### src/rtl/uartrx.sv
// 8N1 UART receiver with mid-bit sampling and a go/dr acknowledge handshake.
// Define UARTRX_OVERRUN_EN to add the sticky ovr output for frames lost while awaiting acknowledge.
module uartrx #(
    parameter int unsigned ClockFrequencyHz = 66_000_000,
    parameter int unsigned BaudRate         = 9600
) (
    input  logic       clk,
    input  logic       rst_n,
    input  logic       rx,
    input  logic       go,
    output logic [7:0] data,
    output logic       dr,
    output logic       ferr
`ifdef UARTRX_OVERRUN_EN
    ,
    output logic       ovr
`endif
);

    localparam int unsigned BitTime = ClockFrequencyHz / BaudRate;
    localparam int unsigned TimeW   = $clog2(BitTime);

    localparam logic [TimeW-1:0] HalfLoad = TimeW'(BitTime / 2 - 1);
    localparam logic [TimeW-1:0] FullLoad = TimeW'(BitTime - 1);

    typedef enum logic [2:0] {
        Idle,
        StartBit,
        DataBits,
        StopBit,
        WaitForGoLow
    } state_e;

    state_e            state_q;
    logic [TimeW-1:0]  time_q;
    logic [2:0]        bit_q;
    logic [7:0]        data_q;
    logic              ferr_q;
    logic              rx_meta_q;
    logic              rx_s_q;
    logic              rx_p_q;
    logic              fall;
    logic              time_zero;
`ifdef UARTRX_OVERRUN_EN
    logic              ovr_q;
`endif

    assign fall      = rx_p_q & ~rx_s_q;
    assign time_zero = (time_q == '0);

    always_ff @(posedge clk) begin
        if (!rst_n) begin
            state_q   <= Idle;
            time_q    <= '0;
            bit_q     <= '0;
            data_q    <= '0;
            ferr_q    <= 1'b0;
            rx_meta_q <= 1'b1;
            rx_s_q    <= 1'b1;
            rx_p_q    <= 1'b1;
`ifdef UARTRX_OVERRUN_EN
            ovr_q     <= 1'b0;
`endif
        end else begin
            rx_meta_q <= rx;
            rx_s_q    <= rx_meta_q;
            rx_p_q    <= rx_s_q;

            unique case (state_q)
                Idle: begin
                    if (go && fall) begin
                        time_q  <= HalfLoad;
                        state_q <= StartBit;
                    end
                end
                StartBit: begin
                    if (!time_zero) begin
                        time_q <= time_q - 1'b1;
                    end else if (!rx_s_q) begin
                        time_q  <= FullLoad;
                        bit_q   <= '0;
                        state_q <= DataBits;
`ifdef UARTRX_OVERRUN_EN
                        ovr_q   <= 1'b0;
`endif
                    end else begin
                        // Start bit no longer low at mid-bit: treat as a line glitch.
                        state_q <= Idle;
                    end
                end
                DataBits: begin
                    if (!time_zero) begin
                        time_q <= time_q - 1'b1;
                    end else begin
                        data_q[bit_q] <= rx_s_q;
                        bit_q         <= bit_q + 3'd1;
                        time_q        <= FullLoad;
                        if (bit_q == 3'd7) begin
                            state_q <= StopBit;
                        end
                    end
                end
                StopBit: begin
                    if (!time_zero) begin
                        time_q <= time_q - 1'b1;
                    end else begin
                        ferr_q  <= ~rx_s_q;
                        state_q <= WaitForGoLow;
                    end
                end
                WaitForGoLow: begin
                    if (!go) begin
                        state_q <= Idle;
                    end
`ifdef UARTRX_OVERRUN_EN
                    if (fall) begin
                        ovr_q <= 1'b1;
                    end
`endif
                end
                default: state_q <= Idle;
            endcase
        end
    end

    assign data = data_q;
    assign ferr = ferr_q;
    assign dr   = (state_q == WaitForGoLow);
`ifdef UARTRX_OVERRUN_EN
    assign ovr  = ovr_q;
`endif

endmodule

### config.mk
export PLATFORM = asap7
export DESIGN_NAME = uartrx
export DESIGN_NICKNAME = d
export VERILOG_FILES = /design/src/rtl/uartrx.sv
export SDC_FILE = /design/constraint.sdc
export NUM_CORES = 1
export LEC_CHECK = 0
export ABC_CLOCK_PERIOD_IN_PS = 460
export BUFFER_PORTS_ARGS = -buffer_cell BUFx2_ASAP7_75t_R
export CAP_MARGIN = 20
export CORE_ASPECT_RATIO = 0.7
export CORE_MARGIN = 1
export CORE_UTILIZATION = 40
export CORNER = BC
export DETAILED_ROUTE_END_ITERATION = 6
export PLACE_DENSITY_LB_ADDON = 0.05
export SYNTH_ARGS = -nofsm -noshare
export SYNTH_HDL_FRONTEND = slang
export SYNTH_SLANG_ARGS = --single-unit
### constraint.sdc
# times in ps, capacitances in fF
create_clock -name clk -period 460 [get_ports clk]
set_clock_uncertainty 15 [all_clocks]
set_input_delay 23 -clock clk [delete_from_list [all_inputs] [get_ports clk]]
set_output_delay 23 -clock clk [all_outputs]
set_load 0.5 [all_outputs]
==> results of run 1 <==
==> cells in the final DEF (no fill, tap or decap), types with 2 or more instances in the layout <==
master,synthesis,layout
AND2x2_ASAP7_75t_R,8,8
AND3x1_ASAP7_75t_R,12,12
AND4x1_ASAP7_75t_R,7,7
AND5x1_ASAP7_75t_R,7,7
AO21x1_ASAP7_75t_R,10,10
AO32x1_ASAP7_75t_R,2,2
AOI211x1_ASAP7_75t_R,2,2
AOI21x1_ASAP7_75t_R,10,10
BUFx2_ASAP7_75t_R,9,22
BUFx4f_ASAP7_75t_R,0,2
DFFHQNx1_ASAP7_75t_R,31,31
INVx1_ASAP7_75t_R,25,25
NAND2x1_ASAP7_75t_R,21,21
NAND3x1_ASAP7_75t_R,2,2
NOR2x1_ASAP7_75t_R,10,10
OA211x2_ASAP7_75t_R,10,10
OA21x2_ASAP7_75t_R,13,13
OAI21x1_ASAP7_75t_R,4,4
OR2x2_ASAP7_75t_R,5,5
OR3x1_ASAP7_75t_R,10,10
OR4x1_ASAP7_75t_R,2,2
==> worst register-to-register path, stage by stage (launching register included) <==
cell	delay, ps
DFFHQNx1_ASAP7_75t_R	56
AND5x1_ASAP7_75t_R	64
AND3x1_ASAP7_75t_R	53
AOI221x1_ASAP7_75t_R	18
BUFx3_ASAP7_75t_R	33
AO21x1_ASAP7_75t_R	30
AOI21x1_ASAP7_75t_R	9
==> report_power, final <==
part,switching (mW),total (mW),internal [mW]
clock,0.0354,0.0632,0.0278
sequential,0.0288,0.162,0.133
combinational,0.158,0.282,0.124
total,0.223,0.507,0.285
==> worst paths after layout <==
check / startpoint / end / slack, ps / depth (start not counted)
worst max-delay path: time_q[0]$_SDFFE_PN0P_ / time_q[3]$_SDFFE_PN0P_ / 174 / 6
worst min-delay path: rx / rx_meta_q$_SDFF_PN1_ / 6 / 4
worst max register to register: time_q[0]$_SDFFE_PN0P_ / time_q[3]$_SDFFE_PN0P_ / 174 / 6
worst min register to register: rx_meta_q$_SDFF_PN1_ / rx_s_q$_SDFF_PN1_ / 16 / 1
==> kinds of logic (layout without fill, tap and decap cells) <==
family / Yosys count / in the layout / synth area share [%]
compound gates: 54 / 54 / 23.9
xor+xnor: 2 / 2 / 1.23
fa+ha+maj: 1 / 1 / 0.502
buf+inv: 38 / 50 / 8.93
flops: 31 / 31 / 34.6
simple gates: 86 / 86 / 30.9
==> flip-flops by register name, summed over array words and instances, names as in the netlist <==
register   count
bit_q          3
data           8
ferr           1
rx_meta_q      1
rx_p_q         1
rx_s_q         1
state_q        3
time_q        13
==> metal layers <==
metal	global-route usage, %	up-vias	wire (µm)	share of wire [%]
M7	0	-	0	0
M6	0	0	0	0
M5	1.70	0	10	2.0
M4	2.08	16	31	6.3
M3	10.4	79	210	43
M2	15.7	996	240	49
M1	-	762	-	-
==> what timing repair did <==
action,4_1_cts,5_1_grt
hold endpoints to repair,3,0
endpoints found under the setup margin,0,0
hold buffers,3,0
==> layout make-up <==
class / count / area [µm²] / area share (%)
Clock buffer: 8 / 0.671 / 2.38
Sequential cell: 31 / 9.04 / 32.0
Tap cell: 48 / 1.40 / 4.96
Inverter: 25 / 1.09 / 3.88
Timing Repair Buffer: 17 / 1.25 / 4.44
Multi-Input combinational cell: 143 / 14.8 / 52.3
==> stage by stage <==
stage / total power [mW] / utilization, % / cells
6_report: 0.507 / 45.3 / 272
5_1_grt: 0.525 / 45.3 / 272
4_1_cts: 0.507 / 45.3 / 272
3_5_place_dp: 0.446 / 43.9 / 261
3_3_place_gp: 0.442 / 43.9 / 261
2_1_floorplan: 0.450 / - / 212
==> run_summary.xml, run 1 <==
<?xml version="1.0" encoding="UTF-8"?>
<metrics>
  <group name="die">
    <metric name="dieHeight" unit="µm">8.76</metric>
    <metric name="core" unit="µm²">62.3</metric>
    <metric name="die_width" unit="µm">11.7</metric>
    <metric name="i_o_pin_count" unit="">14</metric>
    <metric name="std_cell_rows" unit="">24</metric>
    <metric name="die_area" unit="µm²">102</metric>
    <metric name="floorplan.initialDensity" unit="%">41.9</metric>
  </group>
  <group name="clock_network">
    <metric name="cts_tree" unit="">built</metric>
    <metric name="h_tree_levels" unit="">2</metric>
    <metric name="cts_setup_buffers" unit="">0</metric>
    <metric name="root_cell_of_the_clock_tree" unit="">BUFx2_ASAP7_75t_R</metric>
    <metric name="clock_tree_buf_depth" unit="">2</metric>
    <metric name="clk-insertion-delay-late" unit="ps">37</metric>
    <metric name="tritoncts.num_buffers" unit="">5</metric>
    <metric name="clock_sink_count" unit="">31</metric>
    <metric name="postCtsResizedCells" unit="">0</metric>
    <metric name="cts.reportedPaths.clkPinSlew" unit="ps">22</metric>
  </group>
  <group name="pwr">
    <metric name="cellLeakagePower" unit="nW">17.7</metric>
    <metric name="power.density" unit="nW/µm²">18000</metric>
    <metric name="peakVddDrop" unit="V">0.00548</metric>
  </group>
  <group name="setup_path">
    <metric name="critical-path-max-stage-delay" unit="ps">63</metric>
    <metric name="cp_cell_sequence" unit="">AND5x1 &gt; AND3x1 &gt; AOI221x1 &gt; BUFx3 &gt; AO21x1 &gt; AOI21x1</metric>
    <metric name="critPathMaxFanout" unit="">23</metric>
    <metric name="worst_setup_path_start_kind" unit="">flip-flop</metric>
    <metric name="critPathArrivalTime" unit="ps">298</metric>
    <metric name="timing_worst_setup_path_type" unit="">flip-flop to flip-flop</metric>
    <metric name="crit_family" unit="">simple AND/OR/NAND/NOR gates</metric>
    <metric name="worst-path-buf-inv" unit="">1</metric>
    <metric name="end_kind" unit="">flip-flop</metric>
    <metric name="crit_path_top_delay_cell" unit="">AND5x1_ASAP7_75t_R</metric>
    <metric name="worst_ep_required_time" unit="ps">472</metric>
  </group>
  <group name="synthesis">
    <metric name="synth.top_cells.by_area" unit="">DFFHQNx1_ASAP7_75t_R 35%, NAND2x1_ASAP7_75t_R 7.0%, OA21x2_ASAP7_75t_R 5.1%</metric>
    <metric name="synth.yosys.warnings" unit="">1</metric>
    <metric name="synth_fp_nets" unit="">216</metric>
    <metric name="synthesis.instances" unit="">212</metric>
    <metric name="synth_cell_types" unit="">29</metric>
    <metric name="synth-main-ff-cell" unit="">DFFHQNx1_ASAP7_75t_R</metric>
    <metric name="synth-seq-area-share" unit="%">34.6</metric>
    <metric name="synth_area" unit="µm²">26.1</metric>
    <metric name="ys_ff_latch" unit="">31</metric>
    <metric name="yosys.cell_count.top_type" unit="">DFFHQNx1_ASAP7_75t_R</metric>
    <metric name="yosys-top-cells-count" unit="">31 x DFFHQNx1_ASAP7_75t_R, 25 x INVx1_ASAP7_75t_R, 21 x NAND2x1_ASAP7_75t_R, 13 x OA21x2_ASAP7_75t_R, 12 x AND3x1_ASAP7_75t_R</metric>
    <metric name="biggest_area_consumer_among_synthesized_cells" unit="">DFFHQNx1_ASAP7_75t_R</metric>
    <metric name="syn-mean-instance-area" unit="µm²">0.123</metric>
    <metric name="synth.top_cell.area_share" unit="%">34.6</metric>
    <metric name="asyncSetResetFlopFracSynth" unit="%">0</metric>
  </group>
  <group name="sta">
    <metric name="maxSlewViolCount" unit="">0</metric>
    <metric name="unrepaired_setup_endpoints_after_global_routing" unit="">no</metric>
    <metric name="setup_tns" unit="ps">0</metric>
    <metric name="setup_violations" unit="">0</metric>
    <metric name="timing_worst_slew_pin_value" unit="ps">83.6</metric>
    <metric name="minimum_clock_period_after_layout" unit="ps">286</metric>
    <metric name="max-slew-margin-rel" unit="%">73.9</metric>
    <metric name="fin_ws" unit="ps">174</metric>
    <metric name="timing.fmax" unit="MHz">3490</metric>
    <metric name="hold_slack" unit="ps">6.23</metric>
    <metric name="final.period_utilization" unit="%">62.3</metric>
    <metric name="hold_viol_final" unit="">0</metric>
  </group>
  <group name="route">
    <metric name="avgViaCountPerCell" unit="">6.81</metric>
    <metric name="route.antenna.remaining_nets" unit="">0</metric>
    <metric name="drt-initial-drc-count" unit="">43</metric>
    <metric name="drt-pass1-iter-count" unit="">3</metric>
    <metric name="routed_wire_length_per_instance" unit="µm">1.81</metric>
    <metric name="drc" unit="">0</metric>
    <metric name="totalWireLength" unit="µm">493</metric>
    <metric name="vias" unit="">1853</metric>
  </group>
  <group name="run_status">
    <metric name="run_status" unit="">completed</metric>
  </group>
  <group name="global_route">
    <metric name="globalRoute.totalOverflow" unit="">0</metric>
    <metric name="pin_count_of_the_biggest_net_entering_global_routing" unit="">27</metric>
    <metric name="grt_first_pass_wirelength" unit="µm">794</metric>
    <metric name="grt_pass1_vias" unit="">1713</metric>
    <metric name="grt_util_all_layers" unit="%">6.12</metric>
  </group>
  <group name="place">
    <metric name="port_buffers" unit="">13</metric>
    <metric name="post_dp_cell_area" unit="µm²">27.3</metric>
    <metric name="preCtsSetupSlack" unit="ps">174</metric>
    <metric name="place.gp.congestion" unit="">0.544</metric>
    <metric name="detailedPlacementHpwl" unit="µm">356</metric>
  </group>
  <group name="final_layout">
    <metric name="drive_gt1_share" unit="%">29.9</metric>
    <metric name="n_antenna_cell" unit="">0</metric>
    <metric name="fillers" unit="">339</metric>
    <metric name="final_cell_area" unit="µm²">28.2</metric>
    <metric name="area_growth_syn_to_layout" unit="%">7.98</metric>
    <metric name="layout.nets" unit="">227</metric>
  </group>
  <group name="job">
    <metric name="reported_max_cap_violation_count" unit="">0</metric>
  </group>
  <group name="worst_hold_path">
    <metric name="hp-class" unit="">input port to flip-flop</metric>
  </group>
</metrics>
Note: power is estimated with default switching activity, not from simulation.
==> inputs of run 2 (changes only) <==
--- a/config.mk
+++ b/config.mk
@@ -5,7 +5,7 @@
 export SDC_FILE = /design/constraint.sdc
 export NUM_CORES = 1
 export LEC_CHECK = 0
-export ABC_CLOCK_PERIOD_IN_PS = 460
+export ABC_CLOCK_PERIOD_IN_PS = 290
 export BUFFER_PORTS_ARGS = -buffer_cell BUFx2_ASAP7_75t_R
 export CAP_MARGIN = 20
 export CORE_ASPECT_RATIO = 0.7
==> constraint.sdc (replaced) <==
# times in ps, capacitances in fF
create_clock -name clk -period 290 [get_ports clk]
set_clock_uncertainty 15 [all_clocks]
set_input_delay 14.5 -clock clk [delete_from_list [all_inputs] [get_ports clk]]
set_output_delay 14.5 -clock clk [all_outputs]
set_load 0.5 [all_outputs]
==> run 2 against run 1 <==
Non-clock buffer count rose by 4. Cell area rose by 1.6%. Die area did not move. Routed wire length rose by 2.2%. Sequential power rose by 58%. Count of clock-buffer cells in the layout fell by 1. Combinational power rose by 68%. Hold slack got worse by 6.1 ps. Largest cell class unchanged. Highest routed layer unchanged.
==> run_summary.xml, run 2 (synthesized netlist as in run 1, its figures left out) <==
<?xml version="1.0" encoding="UTF-8"?>
<metrics>
  <group name="route">
    <metric name="route.antenna.remaining_nets" unit="">0</metric>
    <metric name="routed_wire_length_per_instance" unit="µm">1.83</metric>
    <metric name="totalWireLength" unit="µm">504</metric>
    <metric name="dr_wl_m3" unit="µm">201</metric>
    <metric name="maxUsedRoutingLayer" unit="">M5</metric>
    <metric name="drc" unit="">0</metric>
    <metric name="vias" unit="">1885</metric>
    <metric name="route.layer.m2.wl" unit="µm">237</metric>
    <metric name="route.m4.wl" unit="µm">53</metric>
    <metric name="drt-pass1-iter-count" unit="">4</metric>
    <metric name="drt-initial-drc-count" unit="">64</metric>
    <metric name="avgViaCountPerCell" unit="">6.83</metric>
  </group>
  <group name="place">
    <metric name="place_inst" unit="">264</metric>
    <metric name="place.gp.congestion" unit="">0.539</metric>
    <metric name="port_buffers" unit="">13</metric>
    <metric name="detailedPlacementHpwl" unit="µm">359</metric>
  </group>
  <group name="sta">
    <metric name="final.period_utilization" unit="%">84.4</metric>
    <metric name="timing.fmax" unit="MHz">4090</metric>
    <metric name="timing_worst_slew_pin_value" unit="ps">73.0</metric>
    <metric name="setup_violations" unit="">0</metric>
    <metric name="maxSlewViolCount" unit="">0</metric>
    <metric name="max-slew-margin-rel" unit="%">77.2</metric>
    <metric name="hold_viol_final" unit="">0</metric>
    <metric name="setup_tns" unit="ps">0</metric>
    <metric name="minimum_clock_period_after_layout" unit="ps">245</metric>
    <metric name="hold_slack" unit="ps">0.129</metric>
    <metric name="unrepaired_setup_endpoints_after_global_routing" unit="">no</metric>
  </group>
  <group name="clock_network">
    <metric name="cts_tree" unit="">built</metric>
    <metric name="clk-insertion-delay-late" unit="ps">38</metric>
    <metric name="h_tree_levels" unit="">2</metric>
    <metric name="cts.reportedPaths.clkPinSlew" unit="ps">24</metric>
    <metric name="clock_tree_buf_depth" unit="">2</metric>
    <metric name="cts-hold-fix-buffers" unit="">4</metric>
    <metric name="cts_setup_buffers" unit="">0</metric>
    <metric name="tritoncts.num_buffers" unit="">5</metric>
    <metric name="postCtsResizedCells" unit="">0</metric>
    <metric name="clock_sink_count" unit="">31</metric>
    <metric name="root_cell_of_the_clock_tree" unit="">BUFx2_ASAP7_75t_R</metric>
  </group>
  <group name="die">
    <metric name="die_area" unit="µm²">102</metric>
    <metric name="die_width" unit="µm">11.7</metric>
    <metric name="floorplan.initialDensity" unit="%">41.9</metric>
    <metric name="std_cell_rows" unit="">24</metric>
    <metric name="i_o_pin_count" unit="">14</metric>
    <metric name="dieHeight" unit="µm">8.76</metric>
    <metric name="core" unit="µm²">62.3</metric>
  </group>
  <group name="final_layout">
    <metric name="max_ffs_per_register" unit="">13</metric>
    <metric name="drive_gt1_share" unit="%">31.1</metric>
    <metric name="fillers" unit="">323</metric>
    <metric name="finalNonFillerCells" unit="">276</metric>
    <metric name="finish.utilization" unit="%">46.0</metric>
    <metric name="n_antenna_cell" unit="">0</metric>
    <metric name="area_growth_syn_to_layout" unit="%">9.71</metric>
    <metric name="layout_common_cells" unit="">31 x DFFHQNx1_ASAP7_75t_R, 25 x INVx1_ASAP7_75t_R, 22 x BUFx2_ASAP7_75t_R</metric>
    <metric name="layout.nets" unit="">231</metric>
    <metric name="mostFrequentLayoutCell" unit="">DFFHQNx1_ASAP7_75t_R</metric>
    <metric name="max_flop_register" unit="">time_q</metric>
  </group>
  <group name="global_route">
    <metric name="pin_count_of_the_biggest_net_entering_global_routing" unit="">27</metric>
    <metric name="globalRoute.totalOverflow" unit="">0</metric>
    <metric name="grt_pass1_vias" unit="">1666</metric>
    <metric name="grt_util_all_layers" unit="%">6.24</metric>
    <metric name="grt_first_pass_wirelength" unit="µm">820</metric>
  </group>
  <group name="setup_path">
    <metric name="critPathArrivalTime" unit="ps">261</metric>
    <metric name="end_kind" unit="">flip-flop</metric>
    <metric name="worst_ep_required_time" unit="ps">307</metric>
    <metric name="worst_setup_path_start_kind" unit="">flip-flop</metric>
    <metric name="critPathMaxFanout" unit="">23</metric>
    <metric name="timing_worst_setup_path_type" unit="">flip-flop to flip-flop</metric>
  </group>
  <group name="worst_hold_path">
    <metric name="hp-class" unit="">input port to flip-flop</metric>
  </group>
  <group name="job">
    <metric name="reported_max_cap_violation_count" unit="">0</metric>
  </group>
  <group name="run_status">
    <metric name="run_status" unit="">completed</metric>
  </group>
  <group name="pwr">
    <metric name="power.density" unit="nW/µm²">29500</metric>
    <metric name="peakVddDrop" unit="V">0.00725</metric>
    <metric name="cellLeakagePower" unit="nW">18.2</metric>
  </group>
</metrics>
[run 2: cell count changes in the layout (fill, tap and decap cells not counted), sizes merged]
| cell | change |
|---|---|
| BUF | +3 |
| INV | +1 |
[run 2: power by group]
part           switching [mW]  leakage (nW)  internal (mW)
registers              0.0447          5.00          0.211
clock network          0.0595         0.582         0.0565
logic                   0.257          12.6          0.215
[run 2: final timing paths]
check	startpoint	to	slack [ps]	cells past startpoint
worst min-delay path	rst_n	rx_s_q$_SDFF_PN1_	0.1	3
worst max register to register	state_q[1]$_SDFFE_PN0P_	time_q[11]$_SDFFE_PN0P_	45	6
worst min register to register	rx_meta_q$_SDFF_PN1_	rx_s_q$_SDFF_PN1_	17	1
worst max-delay path	state_q[1]$_SDFFE_PN0P_	time_q[11]$_SDFFE_PN0P_	45	6
[run 2: area by class of cell]
type | count | area, µm² | area share (%)
Clock inverter | 1 | 0.0729 | 0.254
Clock buffer | 7 | 0.714 | 2.49
Sequential cell | 31 | 9.04 | 31.5
Multi-Input combinational cell | 143 | 14.8 | 51.5
Inverter | 25 | 1.09 | 3.81
Tap cell | 48 | 1.40 | 4.88
Timing Repair Buffer | 21 | 1.59 | 5.54
[run 2: layer usage]
metal  track usage [%]  up-vias
M3                9.80      123
M5                1.66        0
M7                   0        -
M1                   -      770
M4                2.59       15
M2                16.6      977
M6                   0        0
[run 2: through the flow]
| step | setup WS [ps] | power (mW) | area, µm² |
|---|---|---|---|
| floorplan | 53.4 | 0.714 | 26.1 |
| global placement | 47.8 | 0.730 | 27.6 |
| detailed placement | 46.4 | 0.730 | 27.6 |
| CTS | 49.1 | 0.843 | 28.7 |
| global route | 37.7 | 0.871 | 28.7 |
| finish | 45.3 | 0.845 | 28.7 |
[run 2: worst max-delay path, cell delays in order, from the launching register on]
cell                  delay (ps)
DFFHQNx1_ASAP7_75t_R          64
INVx1_ASAP7_75t_R             34
OA211x2_ASAP7_75t_R           30
AOI221x1_ASAP7_75t_R          11
BUFx3_ASAP7_75t_R             32
OR2x2_ASAP7_75t_R             23
AND4x1_ASAP7_75t_R            22
==> inputs of run 3 (changes only) <==
--- a/config.mk
+++ b/config.mk
@@ -5,7 +5,8 @@
 export SDC_FILE = /design/constraint.sdc
 export NUM_CORES = 1
 export LEC_CHECK = 0
-export ABC_CLOCK_PERIOD_IN_PS = 290
+export ABC_AREA = 1
+export ABC_CLOCK_PERIOD_IN_PS = 230
 export BUFFER_PORTS_ARGS = -buffer_cell BUFx2_ASAP7_75t_R
 export CAP_MARGIN = 20
 export CORE_ASPECT_RATIO = 0.7
==> constraint.sdc (replaced) <==
# times in ps, capacitances in fF
create_clock -name clk -period 230 [get_ports clk]
set_clock_uncertainty 15 [all_clocks]
set_input_delay 11.5 -clock clk [delete_from_list [all_inputs] [get_ports clk]]
set_output_delay 11.5 -clock clk [all_outputs]
set_load 0.5 [all_outputs]
==> run 3 against run 2 <==
Register-to-register slack worse by 32 ps. Critical path depth is 3 higher. Die area is 8.9% higher. First-iteration DRC count is 67% lower. Hold slack better by 2.0 ps. Setup slack worse by 32 ps. Cell count is 20% higher. Clock power is 71% higher. Non-clock buffer count is 11 higher. Critical path type unchanged. Largest cell class unchanged. Highest routed layer unchanged.
==> run_summary.xml, run 3 <==
<?xml version="1.0" encoding="UTF-8"?>
<metrics>
  <group name="run_status">
    <metric name="run_status" unit="">completed</metric>
  </group>
  <group name="die">
    <metric name="die_width" unit="µm">12.2</metric>
    <metric name="std_cell_rows" unit="">26</metric>
    <metric name="dieHeight" unit="µm">9.13</metric>
    <metric name="core" unit="µm²">71.3</metric>
    <metric name="die_area" unit="µm²">111</metric>
    <metric name="floorplan.initialDensity" unit="%">40.8</metric>
    <metric name="i_o_pin_count" unit="">14</metric>
  </group>
  <group name="setup_path">
    <metric name="worst_ep_required_time" unit="ps">243</metric>
    <metric name="critPathMaxFanout" unit="">12</metric>
    <metric name="reg2reg_from" unit="">time_q[3]$_SDFFE_PN0P_</metric>
    <metric name="critPathArrivalTime" unit="ps">230</metric>
    <metric name="timing_worst_setup_path_type" unit="">flip-flop to flip-flop</metric>
    <metric name="r2r_setup_slack" unit="ps">13</metric>
    <metric name="worst_setup_path_start_kind" unit="">flip-flop</metric>
    <metric name="end_kind" unit="">flip-flop</metric>
    <metric name="worst_r2r_endpoint" unit="">time_q[6]$_SDFFE_PN0P_</metric>
    <metric name="origin_of_the_worst_setup_path" unit="">time_q[3]$_SDFFE_PN0P_</metric>
    <metric name="cp-endpoint" unit="">time_q[6]$_SDFFE_PN0P_</metric>
    <metric name="ff2ff_path_depth" unit="">9</metric>
  </group>
  <group name="sta">
    <metric name="unrepaired_setup_endpoints_after_global_routing" unit="">no</metric>
    <metric name="maxSlewViolCount" unit="">0</metric>
    <metric name="minimum_clock_period_after_layout" unit="ps">217</metric>
    <metric name="timing_worst_slew_pin_value" unit="ps">52.7</metric>
    <metric name="timing.fmax" unit="MHz">4610</metric>
    <metric name="hold_viol_final" unit="">0</metric>
    <metric name="final.period_utilization" unit="%">94.4</metric>
    <metric name="max-slew-margin-rel" unit="%">83.5</metric>
    <metric name="setup_violations" unit="">0</metric>
  </group>
  <group name="place">
    <metric name="place.gp.congestion" unit="">0.522</metric>
    <metric name="detailedPlacementHpwl" unit="µm">392</metric>
    <metric name="port_buffers" unit="">13</metric>
    <metric name="place_inst" unit="">316</metric>
  </group>
  <group name="final_layout">
    <metric name="layout_common_cells" unit="">37 x INVx1_ASAP7_75t_R, 35 x NAND2x1_ASAP7_75t_R, 31 x DFFHQNx1_ASAP7_75t_R</metric>
    <metric name="max_flop_register" unit="">time_q</metric>
    <metric name="n_antenna_cell" unit="">0</metric>
    <metric name="mostFrequentLayoutCell" unit="">INVx1_ASAP7_75t_R</metric>
    <metric name="finalNonFillerCells" unit="">330</metric>
    <metric name="area_growth_syn_to_layout" unit="%">16.0</metric>
    <metric name="drive_gt1_share" unit="%">27.0</metric>
    <metric name="layout.nets" unit="">281</metric>
    <metric name="finish.utilization" unit="%">47.3</metric>
    <metric name="max_ffs_per_register" unit="">13</metric>
  </group>
  <group name="synthesis">
    <metric name="synth.yosys.warnings" unit="">1</metric>
    <metric name="synth.top_cells.by_area" unit="">DFFHQNx1_ASAP7_75t_R 31%, NAND2x1_ASAP7_75t_R 11%, AOI21x1_ASAP7_75t_R 10%</metric>
    <metric name="synth_cell_types" unit="">20</metric>
    <metric name="biggest_area_consumer_among_synthesized_cells" unit="">DFFHQNx1_ASAP7_75t_R</metric>
    <metric name="syn-mean-instance-area" unit="µm²">0.120</metric>
    <metric name="ys_ff_latch" unit="">31</metric>
    <metric name="synthesis.instances" unit="">243</metric>
    <metric name="synth-seq-area-share" unit="%">31.1</metric>
    <metric name="synth_fp_nets" unit="">247</metric>
    <metric name="synth.top_cell.area_share" unit="%">31.1</metric>
    <metric name="yosys-top-cells-count" unit="">37 x INVx1_ASAP7_75t_R, 36 x NAND2x1_ASAP7_75t_R, 31 x DFFHQNx1_ASAP7_75t_R, 26 x AOI21x1_ASAP7_75t_R, 22 x NOR2x1_ASAP7_75t_R</metric>
    <metric name="synth-main-ff-cell" unit="">DFFHQNx1_ASAP7_75t_R</metric>
    <metric name="yosys.cell_count.top_type" unit="">INVx1_ASAP7_75t_R</metric>
    <metric name="synth_area" unit="µm²">29.1</metric>
    <metric name="asyncSetResetFlopFracSynth" unit="%">0</metric>
  </group>
  <group name="route">
    <metric name="drt-pass1-iter-count" unit="">3</metric>
    <metric name="avgViaCountPerCell" unit="">5.94</metric>
    <metric name="route.layer.m2.wl" unit="µm">257</metric>
    <metric name="drt-initial-drc-count" unit="">21</metric>
    <metric name="totalWireLength" unit="µm">503</metric>
    <metric name="vias" unit="">1960</metric>
    <metric name="drc" unit="">0</metric>
    <metric name="route.m4.wl" unit="µm">37</metric>
    <metric name="routed_wire_length_per_instance" unit="µm">1.52</metric>
    <metric name="dr_wl_m3" unit="µm">200</metric>
    <metric name="route.antenna.remaining_nets" unit="">0</metric>
  </group>
  <group name="clock_network">
    <metric name="clk-insertion-delay-late" unit="ps">39</metric>
    <metric name="clock_sink_count" unit="">31</metric>
    <metric name="tritoncts.num_buffers" unit="">5</metric>
    <metric name="cts_tree" unit="">built</metric>
    <metric name="clock_tree_buf_depth" unit="">2</metric>
    <metric name="cts.reportedPaths.clkPinSlew" unit="ps">22</metric>
    <metric name="postCtsResizedCells" unit="">0</metric>
    <metric name="cts_setup_buffers" unit="">0</metric>
    <metric name="h_tree_levels" unit="">2</metric>
    <metric name="root_cell_of_the_clock_tree" unit="">BUFx2_ASAP7_75t_R</metric>
  </group>
  <group name="global_route">
    <metric name="busiest_layer" unit="">M2</metric>
    <metric name="grt_first_pass_wirelength" unit="µm">851</metric>
    <metric name="grt_pass1_vias" unit="">1828</metric>
    <metric name="use_m2" unit="%">15.9</metric>
    <metric name="globalRoute.totalOverflow" unit="">0</metric>
    <metric name="grt_util_all_layers" unit="%">6.00</metric>
    <metric name="globalRoutem4Util" unit="%">2.72</metric>
    <metric name="m3_usage" unit="%">9.53</metric>
    <metric name="pin_count_of_the_biggest_net_entering_global_routing" unit="">16</metric>
  </group>
  <group name="worst_hold_path">
    <metric name="hp-class" unit="">input port to flip-flop</metric>
  </group>
  <group name="pwr">
    <metric name="post-layout-total-power" unit="mW">1.44</metric>
    <metric name="cellLeakagePower" unit="nW">21.2</metric>
    <metric name="power.density" unit="nW/µm²">42700</metric>
    <metric name="peakVddDrop" unit="V">0.00946</metric>
  </group>
  <group name="job">
    <metric name="reported_max_cap_violation_count" unit="">0</metric>
  </group>
</metrics>
run 3: timing repair:
| action | 4_1_cts | 5_1_grt |
|---|---|---|
| hold buffers | 6 | 0 |
| endpoints found under the setup margin | 0 | 0 |
| endpoints found under the hold margin | 19 | 0 |
run 3: cell families after synthesis:
group	Yosys count	share of synthesized area [%]
xor gates and xnor gates	4	2.21
buffers and inverters	43	7.78
AOI/OAI and AO/OA	60	22.8
and+or+nand+nor	105	36.1
DFF	31	31.1
run 3: area by class of cell:
type / instances / area (µm²)
flip-flops and latches: 31 / 9.04
repair buffers: 32 / 2.52
well taps: 52 / 1.52
multi-input cells: 169 / 17.8
fillers: 395 / 37.6
clock buffers: 8 / 1.11
inverters: 38 / 1.71
run 3: worst min-delay path by stage:
stage / cells past startpoint / to / slack, ps / from
finish: 5 / state_q[2]$_SDFFE_PN0P_ / 2 / go
global route: 5 / state_q[2]$_SDFFE_PN0P_ / 1 / go
CTS: 5 / state_q[2]$_SDFFE_PN0P_ / 0.8 / go
detailed placement: 2 / rx_meta_q$_SDFF_PN1_ / 13 / rx
global placement: 2 / rx_meta_q$_SDFF_PN1_ / 13 / rx
floorplan: 1 / rx_meta_q$_SDFF_PN1_ / 2 / rx
run 3: worst max-delay path, cell delays in order, from the launching register on:
cell,delay (ps)
DFFHQNx1_ASAP7_75t_R,47
NAND2x1_ASAP7_75t_R,20
NOR2x2_ASAP7_75t_R,18
NAND2x2_ASAP7_75t_R,14
NOR2x2_ASAP7_75t_R,17
AOI21x1_ASAP7_75t_R,18
NAND2x2_ASAP7_75t_R,13
INVx4_ASAP7_75t_R,16
NAND2x1_ASAP7_75t_R,11
AOI21x1_ASAP7_75t_R,10
run 3: per-stage QoR:
stage                     setup TNS (ps)  cell area (µm²)  setup WS, ps  hold slack, ps
after global routing                   0             33.7          3.75            1.16
after detailed placement               0             32.2          13.1            13.4
after global placement                 0             32.2          15.7            13.3
after CTS                              0             33.7          13.9           0.841
after floorplan                     -113             29.1         -11.6            1.74
final                                  0             33.7          12.9            2.12
run 3: metal layers:
layer  up-vias  share of wire (%)
M1         836                  -
M2        1048                 51
M3          64                 40
M4          12                7.4
M5           0                1.4
M6           0                  0
M7           -                  0
run 3: report_power, final:
part | internal [mW] | switching, mW
Clock | 0.121 | 0.0766
Combinational | 0.352 | 0.555
Sequential | 0.286 | 0.0492
